## src/rtl/kypd_scanner.sv

```systemverilog
// Purpose : column-scan controller for a 4x4 keypad (PmodKYPD); debounces whole scans and reports one key.
// Latency : a press is reported on the cycle after the column-3 capture of the DebounceScans-th identical scan.
// Backpres: none; key_valid_o is a single-cycle strobe and is not held for a consumer.
//
// Ports:
//   clk_i         system clock
//   rst_ni        asynchronous active-low reset
//   row_i[3:0]    synchronized row lines, active low (0 = key closed in driven column)
//   col_o[3:0]    column drive, active low, at most one bit low
//   key_code_o    hex code of the last accepted key
//   key_valid_o   one-cycle strobe when a new key is accepted
//   key_pressed_o level, high while an accepted key is held
module kypd_scanner #(
  parameter int unsigned ColSettleCycles = 1000,
  parameter int unsigned DebounceScans   = 4
) (
  input  logic       clk_i,
  input  logic       rst_ni,
  input  logic [3:0] row_i,
  output logic [3:0] col_o,
  output logic [3:0] key_code_o,
  output logic       key_valid_o,
  output logic       key_pressed_o
);

  localparam int unsigned CntW = $clog2(ColSettleCycles);
  localparam int unsigned StbW = $clog2(DebounceScans + 1);
  localparam logic [CntW-1:0] CntLast = CntW'(ColSettleCycles - 1);
  localparam logic [StbW-1:0] StbMax  = StbW'(DebounceScans);

  // The settle time has to cover the row synchronizer chain plus one cycle
  // of pad/keypad propagation, which never drops below 4 cycles.
  if (ColSettleCycles < 4) begin : g_bad_settle
    $error("kypd_scanner: ColSettleCycles must be at least 4");
  end
  if (DebounceScans < 1) begin : g_bad_debounce
    $error("kypd_scanner: DebounceScans must be at least 1");
  end

  typedef enum logic [1:0] {
    RES_NONE  = 2'd0,
    RES_KEY   = 2'd1,
    RES_MULTI = 2'd2
  } res_kind_e;

  // Keypad legend, indexed by {col[1:0], row[1:0]}.
  function automatic logic [3:0] key_map(input logic [3:0] idx);
    logic [3:0] code;
    case (idx)
      4'd0:    code = 4'h1;
      4'd1:    code = 4'h4;
      4'd2:    code = 4'h7;
      4'd3:    code = 4'h0;
      4'd4:    code = 4'h2;
      4'd5:    code = 4'h5;
      4'd6:    code = 4'h8;
      4'd7:    code = 4'hF;
      4'd8:    code = 4'h3;
      4'd9:    code = 4'h6;
      4'd10:   code = 4'h9;
      4'd11:   code = 4'hE;
      4'd12:   code = 4'hA;
      4'd13:   code = 4'hB;
      4'd14:   code = 4'hC;
      default: code = 4'hD;
    endcase
    return code;
  endfunction

  // Scan sequencing state
  logic            running;     // low only between reset release and the first edge
  logic [1:0]      col_idx;
  logic [CntW-1:0] settle_cnt;
  logic [11:0]     row_acc;     // closed-key bits of columns 0..2 of the current scan

  // Debounce state
  res_kind_e       cand_kind;
  logic [3:0]      cand_code;
  logic [StbW-1:0] stable_cnt;

  // Scan evaluation (only meaningful on the column-3 capture edge)
  logic [15:0]     scan_bits;
  logic [1:0]      hit_cnt;     // saturates at 2: only none/one/many matters
  logic [3:0]      hit_idx;
  res_kind_e       res_kind;
  logic [3:0]      res_code;
  logic            same_res;
  logic [StbW-1:0] next_stable;
  logic            slot_end;
  logic            scan_end;

  always_comb begin
    scan_bits = {~row_i, row_acc};
    hit_cnt   = 2'd0;
    hit_idx   = 4'd0;
    for (int i = 0; i < 16; i++) begin
      if (scan_bits[i]) begin
        hit_idx = i[3:0];
        if (hit_cnt != 2'd2) begin
          hit_cnt = hit_cnt + 2'd1;
        end
      end
    end

    case (hit_cnt)
      2'd0:    res_kind = RES_NONE;
      2'd1:    res_kind = RES_KEY;
      default: res_kind = RES_MULTI;
    endcase
    res_code = key_map(hit_idx);

    // A key result only matches the candidate if the code matches as well.
    same_res = (res_kind == cand_kind) &&
               ((res_kind != RES_KEY) || (res_code == cand_code));

    if (!same_res) begin
      next_stable = StbW'(1);
    end else if (stable_cnt == StbMax) begin
      next_stable = StbMax;
    end else begin
      next_stable = stable_cnt + StbW'(1);
    end

    slot_end = running && (settle_cnt == CntLast);
    scan_end = slot_end && (col_idx == 2'd3);
  end

  always_ff @(posedge clk_i or negedge rst_ni) begin
    if (!rst_ni) begin
      running       <= 1'b0;
      col_idx       <= 2'd0;
      settle_cnt    <= '0;
      row_acc       <= '0;
      col_o         <= 4'b1111;
      cand_kind     <= RES_NONE;
      cand_code     <= 4'h0;
      stable_cnt    <= '0;
      key_code_o    <= 4'h0;
      key_valid_o   <= 1'b0;
      key_pressed_o <= 1'b0;
    end else begin
      key_valid_o <= 1'b0;

      if (!running) begin
        // First edge after reset: start driving column 0.
        running    <= 1'b1;
        col_idx    <= 2'd0;
        settle_cnt <= '0;
        col_o      <= 4'b1110;
      end else if (slot_end) begin
        // Last cycle of the slot: capture rows, move to the next column.
        settle_cnt <= '0;
        col_idx    <= col_idx + 2'd1;
        col_o      <= ~(4'b0001 << (col_idx + 2'd1));
        case (col_idx)
          2'd0:    row_acc[3:0]  <= ~row_i;
          2'd1:    row_acc[7:4]  <= ~row_i;
          2'd2:    row_acc[11:8] <= ~row_i;
          default: row_acc       <= '0;
        endcase
      end else begin
        settle_cnt <= settle_cnt + CntW'(1);
      end

      if (scan_end) begin
        cand_kind  <= res_kind;
        cand_code  <= res_code;
        stable_cnt <= next_stable;

        if (next_stable == StbMax) begin
          if (res_kind == RES_KEY) begin
            // Saturation plus the held-code compare keeps a held key from re-strobing.
            if (!key_pressed_o || (key_code_o != res_code)) begin
              key_code_o    <= res_code;
              key_pressed_o <= 1'b1;
              key_valid_o   <= 1'b1;
            end
          end else begin
            // Ghosted (multi-key) scans read as released; the last code is kept.
            key_pressed_o <= 1'b0;
          end
        end
      end
    end
  end

endmodule
```

## config.mk

```make
export PLATFORM = ihp-sg13g2
export DESIGN_NAME = kypd_scanner
export DESIGN_NICKNAME = d
export VERILOG_FILES = /design/src/rtl/kypd_scanner.sv
export SDC_FILE = /design/constraint.sdc
export NUM_CORES = 1
export LEC_CHECK = 0
export BUFFER_PORTS_ARGS = -buffer_cell sg13g2_buf_2
export CORE_ASPECT_RATIO = 1.1
export CORE_UTILIZATION = 45
export CTS_CLUSTER_DIAMETER = 150
export DETAILED_ROUTE_END_ITERATION = 12
export PLACE_DENSITY = 0.66
export SYNTH_ARGS = -nofsm -noshare
export SYNTH_HDL_FRONTEND = slang
export SYNTH_SLANG_ARGS = --single-unit
```

## constraint.sdc

```tcl
create_clock -name clk_i -period 1.8 [get_ports clk_i]
set_input_delay 0.18 -clock clk_i [delete_from_list [all_inputs] [get_ports clk_i]]
set_output_delay 0.18 -clock clk_i [all_outputs]
set_load 0.05 [all_outputs]
```

==> results of run 1 <==
-- power breakdown --
part           internal [uW]  switching (uW)
Clock                    209             229
Sequential              1290            11.0
Combinational           43.9            62.0
-- worst max-delay path, delay by kind of cell, from the launching register on --
family          cells  cell delay, ps
simple gates        3             450
compound gates      4             540
mux                 1             190
buf+inv             1             110
flops               1             220
xor+xnor            1             140
-- registers in the layout, indices dropped and copies added (netlist names) --
register       flops
row_acc           12
settle_cnt        10
cand_code          4
col_o              4
key_code_o         4
stable_cnt         3
cand_kind          2
col_idx            2
key_pressed_o      1
key_valid_o        1
running            1
-- cell usage in the layout, fill, tap and decap left out, drive strengths merged --
cell and n:
o21ai 20, xnor2 11, a21oi 15, dfrbpq 44, or2 7, nor2b 4
buf 93, and2 10, tiehi 1, nand3b 2, and4 4, nand4 11
a221oi 6, or3 3, and3 1, xor2 7, inv 29, mux2 8
nand2b 10, a22oi 5, nand3 13, or4 3, nor4 8, nand2 28
a21o 14, nor3 20, nor2 20
-- cell type report --
| class | instances | share of cell area |
|---|---|---|
| clock buffer | 12 | 0.0275 |
| clock inverter | 4 | 0.00392 |
| inverter | 25 | 0.0245 |
| multi-input combinational | 230 | 0.439 |
| sequential | 44 | 0.391 |
| tie | 1 | 0.00131 |
| timing repair buffer | 81 | 0.112 |
-- per-layer routing --
| metal | track usage | share of wire | vias up |
|---|---|---|---|
| Metal5 | 0 | 0 | - |
| Metal1 | - | - | 1295 |
| Metal2 | 0.184 | 0.57 | 1105 |
| Metal3 | 0.0969 | 0.41 | 52 |
| Metal4 | 0 | 0.022 | 0 |
-- cells by family (layout without fill, tap and decap cells) --
group	Yosys count	count (layout)	synth area share
AND/OR/NAND/NOR	144	144	0.277
AO/OA/AOI/OAI	60	60	0.133
flip-flops	44	44	0.448
buffers and inverters	34	122	0.0554
XOR/XNOR	18	18	0.0543
multiplexers	8	8	0.0302
other	1	1	0.00151
-- per-stage QoR --
step / TNS, ps / total power, uW
2_1_floorplan: -287 / 1380
6_report: 0 / 1850
4_1_cts: 0 / 1860
3_3_place_gp: -75.7 / 1420
3_5_place_dp: -54.6 / 1420
5_1_grt: -653 / 1920
-- worst max-delay path by stage --
stage                      from            end  slack [ps]  depth (start not counted)
global route         row_acc[7]  key_code_o[3]        -110                         11
floorplan           row_acc[10]  key_code_o[1]         -70                         10
global placement     row_acc[8]  key_code_o[2]         -20                         10
finish               row_acc[8]  key_code_o[3]          20                         10
CTS                  row_acc[8]  key_code_o[3]           2                         11
detailed placement   row_acc[8]  key_code_o[3]         -20                         10
-- repair_timing --
item / 4_1_cts / 5_1_grt
hold buffers: 0 / 0
cloned: 0 / 0
pin swaps: 2 / 17
setup buffers: 3 / 9
endpoints found under the setup margin: 6 / 9
gates resized for setup: 0 / 16
==> qor.tcl, run 1 <==
set qor(place_congestion) 0.456
set qor(reg2reg_to) {key_code_o[3]}
set qor(netlist_area_sq_mm) 0.00481
set qor(skew_ps) 5.98
set qor(final_layout_size_suffix_gt1_frac) 0.128
set qor(crit_path_start_kind) {flop}
set qor(fp.dieW_microns) 134
set qor(area_after_dpl_sq_mm) 0.00522
set qor(synthMostInstantiatedCell) {sg13g2_dfrbpq_1}
set qor(final_cell_count_without_fillers) 397
set qor(clk_sink_count) 44
set qor(rows) 28
set qor(pin_count) 16
set qor(buffer_ports.inserted) 15
set qor(grt_max_degree) 9
set qor(worst_ep_required_time_ps) 1920
set qor(power_leakage_uw) 0.321
set qor(critical_path_start_end_classification) {reg -> reg}
set qor(clk_root_buffer_cell) {sg13g2_buf_4}
set qor(htree_levels) 3
set qor(first_global_vias) 2538
set qor(synth.avg_cell_area_sq_um) 15.6
set qor(worstReg2RegStart) {row_acc[8]}
set qor(post-route-drc-count) 0
set qor(path_cells) {or4_1, a21o_1, nand3b_1, o21ai_1, a221oi_1, xnor2_1, nand4_1, buf_2, a21oi_2, mux2_1}
set qor(critical_path_arrival_ps) 1890
set qor(critical_path.max_fanout) 8
set qor(worst-slew-pin-transition_ps) 243
set qor(peakVddDrop_mv) 3.01
set qor(critPathMaxStageDelay_ps) 240
set qor(coreArea_sq_mm) 0.0104
set qor(fin_hold_ws_ps) 176
set qor(cts_buffer_count) 9
set qor(worstHoldPathType) {in -> async}
set qor(drt-wirelength-per-cell_microns) 21.3
set qor(timing.final.max_slew_violations) 0
set qor(drv_cap) 0
set qor(design.final.nets) 398
set qor(antenna_violating_nets_left) 0
set qor(placed_cells_incl_taps) 369
set qor(detail_route.wirelength.metal2_microns) 4800
set qor(r2r_setup_slack_ps) 20
set qor(num_tap_cells) 0
set qor(highest_delay_cell_along_the_critical_path) {sg13g2_or4_1}
set qor(area_growth_syn_to_layout_pct) 15.3
set qor(cell_type_with_the_largest_total_area_after_synthesis) {sg13g2_dfrbpq_1}
set qor(setup-violations-final) 0
set qor(result_of_the_run) {complete, no violations}
set qor(layout.area.seq_sq_mm) 0.00217
set qor(detailroute.wirelength.metal3_microns) 3490
set qor(initial_utilization) 0.464
set qor(ys_types) 34
set qor(yosysTopAreaCellShare) 0.448
set qor(worst_slack_ps) 23.7
set qor(critical_path.endpoint_type) {flop}
set qor(die_h_microns) 143
set qor(cts.path.max_buffers) 2
set qor(clock.fmax_ghz) 0.563
set qor(synthesized_instance_count) 309
set qor(final_hold_viol_count) 0
set qor(multi_input_comb_area_sq_mm) 0.00244
set qor(grt_setup_unrepaired) {yes}
set qor(post_synth_main_area_contributors) {sg13g2_dfrbpq_1 45%, sg13g2_nand2_1 4.1%, sg13g2_nor3_1 3.8%}
set qor(drt_iter0_drc) 198
set qor(first_pass_grt_wire_length_microns) 14600
set qor(dp_hpwl_microns) 6540
set qor(antenna_found_initial) 0
set qor(dieArea_sq_mm) 0.0192
set qor(cts_tree) {done}
set qor(grt_usage) 0.0672
set qor(synthesis.yosys.warnings) 1
set qor(power_density_mw_per_mm2) 333
set qor(syn_nets) 315
set qor(reg2reg_depth) 10
set qor(antennaDiodeCount) 0
set qor(clk-insertion-delay-late_ps) 240
set qor(dr.pass1.iters) 4
set qor(fanout_violations) 0
set qor(cts.reportedPaths.clkPinSlew_ps) 50
set qor(metal4_length_microns) 184
set qor(period_share) 0.987
set qor(final.min_clock_period_ps) 1780
set qor(grt-ovfl-total) 0
set qor(route.vias.total) 2452
set qor(ys_seq_elements) 44
set qor(viasPerCell) 6.18
set qor(postSynth.topFlopCell) {sg13g2_dfrbpq_1}
set qor(routed_wl_microns) 8470
set qor(preCtsSetupSlack_ps) -17.5
set qor(synth.cells.most_frequent) {44 x sg13g2_dfrbpq_1, 27 x sg13g2_nand2_1, 25 x sg13g2_inv_1}
set qor(seq_area_frac_synth) 0.448
set qor(max_slew_margin) 0.903
set qor(layout.core_utilization) 0.536
set qor(post_route_standard_cell_area_excluding_fillers_sq_mm) 0.00555
set qor(fill_cells) 623
Power figures use the tool's default switching activity.
==> inputs of run 2 (changes only) <==
Settings changed: ABC_AREA from default to 1, HOLD_SLACK_MARGIN from default to 0.08.
==> run 2 against run 1 <==
  * The run now ends with setup timing unresolved
  * Sequential power fell by 4%
  * First-iteration DRC count shrank 30%
  * Hold slack better by 68 ps
  * Critical path depth is 9 higher
  * Clock-buffer cell count fell by 3
  * Worst setup slack got worse by 54 ps
  * Clock skew fell by 3.7 ps
  * Non-clock buffer count up 4
  * Final cell count increased by 5.0%
  * Fmax fell by 3.0%
  * Synthesized area fell by 8.3%
  * Largest power group unchanged
  * Highest routed layer unchanged
==> qor.tcl, run 2 <==
set qor(result_of_the_run) {finished, violations left}
set qor(violations) {setup timing}
set qor(viasPerCell) 5.40 ;# -13%
set qor(yosysTopAreaCellShare) 0.488 ;# +0.0403
set qor(synthesized_instance_count) 320 ;# +3.6%
set qor(critical_path_arrival_ps) 1940 ;# +50 ps
set qor(largest_register_ff_count) 12 ;# unchanged
set qor(synth.avg_cell_area_sq_um) 13.8 ;# -11%
set qor(max_slew_margin) 0.912 ;# +0.00866
set qor(critical_path.endpoint_type) {flop}
set qor(area_after_dpl_sq_mm) 0.00498 ;# -4.6%
set qor(netlist_area_sq_mm) 0.00442 ;# -8.3%
set qor(power_leakage_uw) 0.285 ;# -11%
set qor(p_sw_uw) 260 ;# -14%
set qor(grt-ovfl-total) 0 ;# unchanged
set qor(syn_nets) 326 ;# +3.5%
set qor(clock.fmax_ghz) 0.546 ;# -3.0%
set qor(dieArea_sq_mm) 0.0180 ;# -6.2%
set qor(highest_delay_cell_along_the_critical_path) {sg13g2_dfrbpq_2}
set qor(fp.dieW_microns) 129 ;# -3.1%
set qor(postSynth.topFlopCell) {sg13g2_dfrbpq_1}
set qor(antennaDiodeCount) 0 ;# unchanged
set qor(drv_cap) 0 ;# unchanged
set qor(place_congestion) 0.460 ;# +0.79%
set qor(power_density_mw_per_mm2) 326 ;# -2.1%
set qor(fanout_violations) 0 ;# unchanged
set qor(synthMostInstantiatedCell) {sg13g2_nand2_1}
set qor(p_clk_frac) 0.230 ;# -0.007
set qor(area_growth_syn_to_layout_pct) 20.0
set qor(clk-insertion-delay-late_ps) 230 ;# about the same
set qor(antenna_violating_nets_left) 0 ;# unchanged
set qor(htree_levels) 3 ;# unchanged
set qor(first_pass_grt_wire_length_microns) 12400 ;# -16%
set qor(cts_buffer_count) 9 ;# unchanged
set qor(layout.core_utilization) 0.552 ;# +0.0166
set qor(worst_ep_required_time_ps) 1910 ;# about the same
set qor(cts_tree) {done}
set qor(cts.path.max_buffers) 2 ;# unchanged
set qor(preCtsSetupSlack_ps) -85.9 ;# -68.3 ps
set qor(final_layout_size_suffix_gt1_frac) 0.173 ;# +0.0442
set qor(seq_area_frac_synth) 0.488 ;# +0.0403
set qor(final_common_cell) {sg13g2_buf_1}
set qor(period_share) 1.02 ;# +0.0300
set qor(holdPathStages) 3
set qor(design.final.nets) 421 ;# +5.8%
set qor(final.min_clock_period_ps) 1830 ;# +54.0 ps
set qor(largest_register) {row_acc}
set qor(power.share.sequential) 0.729 ;# +0.023
set qor(timing.final.max_slew_violations) 0 ;# unchanged
set qor(final_cell_mix) {67 x sg13g2_buf_1, 61 x sg13g2_nand2_1, 49 x sg13g2_inv_1, 38 x sg13g2_dfrbpq_1, 32 x sg13g2_o21ai_1}
set qor(dp_hpwl_microns) 5680 ;# -13%
set qor(num_tap_cells) 0 ;# unchanged
set qor(route.vias.total) 2253 ;# -8.1%
set qor(cts.reportedPaths.clkPinSlew_ps) 40 ;# about the same
set qor(path_common_cell) {sg13g2_nor2_2}
set qor(worst_slack_ps) -30.3 ;# -54.0 ps
set qor(peakVddDrop_mv) 2.68 ;# -11%
set qor(critical_path.max_fanout) 6 ;# -2
set qor(worst-slew-pin-transition_ps) 221 ;# -21.7 ps
set qor(crit_path_start_kind) {flop}
set qor(layout_top_registers) {row_acc x12, settle_cnt x10}
set qor(synthesis.yosys.warnings) 1 ;# unchanged
set qor(skew_ps) 2.32 ;# -3.66 ps
set qor(setup-violations-final) 5 ;# +5
set qor(fin_hold_ws_ps) 244 ;# +68.4 ps
set qor(coreArea_sq_mm) 0.00960 ;# -7.4%
set qor(worstHoldPathType) {in -> reg}
set qor(rows) 27 ;# -3.6%
set qor(comb_power_share) 0.041 ;# -0.016
set qor(initial_utilization) 0.460 ;# -0.00452
set qor(buffer_ports.inserted) 15 ;# unchanged
set qor(reg2reg_depth) 19 ;# +9
set qor(critPathMaxStageDelay_ps) 200 ;# -40 ps
set qor(critical_path_start_end_classification) {reg -> reg}
set qor(ys_types) 25 ;# -26%
set qor(final_hold_viol_count) 0 ;# unchanged
set qor(clk_root_buffer_cell) {sg13g2_buf_4}
set qor(post_synth_main_area_contributors) {sg13g2_dfrbpq_1 49%, sg13g2_nand2_1 12%, sg13g2_o21ai_1 6.6%}
set qor(clk_sink_count) 44 ;# unchanged
set qor(die_h_microns) 139 ;# -3.2%
set qor(grt_setup_unrepaired) {yes}
set qor(routed_wl_microns) 7440 ;# -12%
set qor(ys_seq_elements) 44 ;# unchanged
set qor(antenna_found_initial) 0 ;# unchanged
set qor(internal_power_uw) 1470 ;# -5.0%
set qor(drt_iter0_drc) 139 ;# -30%
set qor(cell_type_with_the_largest_total_area_after_synthesis) {sg13g2_dfrbpq_1}
set qor(post_route_standard_cell_area_excluding_fillers_sq_mm) 0.00530 ;# -4.5%
set qor(grt_max_degree) 9 ;# unchanged
set qor(first_global_vias) 2191 ;# -14%
set qor(post-route-drc-count) 0 ;# unchanged
set qor(grt_usage) 0.0602 ;# -0.00696
set qor(drt-wirelength-per-cell_microns) 17.9 ;# -16%
set qor(synth.cells.most_frequent) {72 x sg13g2_nand2_1, 45 x sg13g2_inv_1, 44 x sg13g2_dfrbpq_1}
set qor(cts.hold.buffers_added) 0 ;# unchanged
set qor(path_cells) {nor2_2, nor2b_2, inv_2, nor2_2, nand2_2, nor2_2, o21ai_1, a21oi_1, nand4_1, buf_4, a21oi_2, inv_2, a21oi_2, buf_1, nand3_1, nand4_1, buf_4, nand2_1, nand2_1}
set qor(swShare) 0.150 ;# -0.0130
set qor(total_power_uw) 1730 ;# -6.5%
set qor(dr.pass1.iters) 4 ;# unchanged
set qor(pin_count) 16 ;# unchanged
==> run 2: cell count changes after synthesis, moves of 10 or more <==
cell | previous run | this run
sg13g2_a21o_1 | 14 | 2
sg13g2_inv_1 | 25 | 45
sg13g2_nand2_1 | 27 | 72
sg13g2_nand3_1 | 13 | 23
sg13g2_o21ai_1 | 20 | 32
==> run 2: cells by family (layout without fill, tap and decap cells) <==
kind of cell / after synthesis / after routing / synth area share
buffers and inverters: 50 / 147 / 0.0641
AND/OR/NAND/NOR: 162 / 162 / 0.303
flip-flops: 44 / 44 / 0.488
other: 1 / 1 / 0.00164
XOR/XNOR: 8 / 8 / 0.0263
AO/OA/AOI/OAI: 55 / 55 / 0.117
==> run 2: area by class of cell <==
type                       instances  area (sq um)
clock buffer                       9           131
clock inverter                     4          21.8
fill                             580          4300
inverter                          49           278
multi-input combinational        225          2040
sequential                        44          2170
tie                                1          7.26
timing repair buffer              85           660
==> run 2: path summary, 6_finish.rpt <==
kind,startpoint,endpoint,slack (ps)
min in group asynchronous,rst_ni,col_idx[1],350
min reg2reg,running,settle_cnt[1],300
max in group asynchronous,rst_ni,row_acc[0],1160
min,row_i[0],row_acc[8],240
max reg2reg,row_acc[6],key_code_o[1],-30
max,row_acc[6],key_code_o[1],-30
==> run 2: per-stage QoR <==
stage               std cells  setup TNS, ps
finish                    417           -105
global placement          392           -247
global route              417          -1240
floorplan                 320              0
detailed placement        392           -346
CTS                       409           -120
==> run 2: what timing repair did <==
action	CTS	global route
setup buffers	5	9
pin swaps	12	11
gates cloned	0	0
endpoints found under the setup margin	6	9
gates resized for setup	14	11
==> run 2: metal layers <==
metal,global-route usage,vias up,wire length (microns),share of wire
Metal5,0,-,0,0
Metal1,-,1256,-,-
Metal2,0.154,964,4110,0.55
Metal3,0.0910,33,3160,0.42
Metal4,0.00152,0,170,0.023
==> run 2: power by group through the flow <==
stage | logic [uW] | clock network, uW | registers (uW)
2_1_floorplan | 31.0 | 0 | 1270
3_3_place_gp | 68.3 | 0 | 1270
3_5_place_dp | 68.9 | 0 | 1270
4_1_cts | 71.5 | 414 | 1260
5_1_grt | 80.2 | 453 | 1260
6_report | 71.4 | 398 | 1260
==> run 2: critical path: cells and delay by family (launching register included) <==
family	cells	cell delay [ps]
flip-flops	1	200
buffers and inverters	5	410
AND/OR/NAND/NOR	10	790
AO/OA/AOI/OAI	4	320
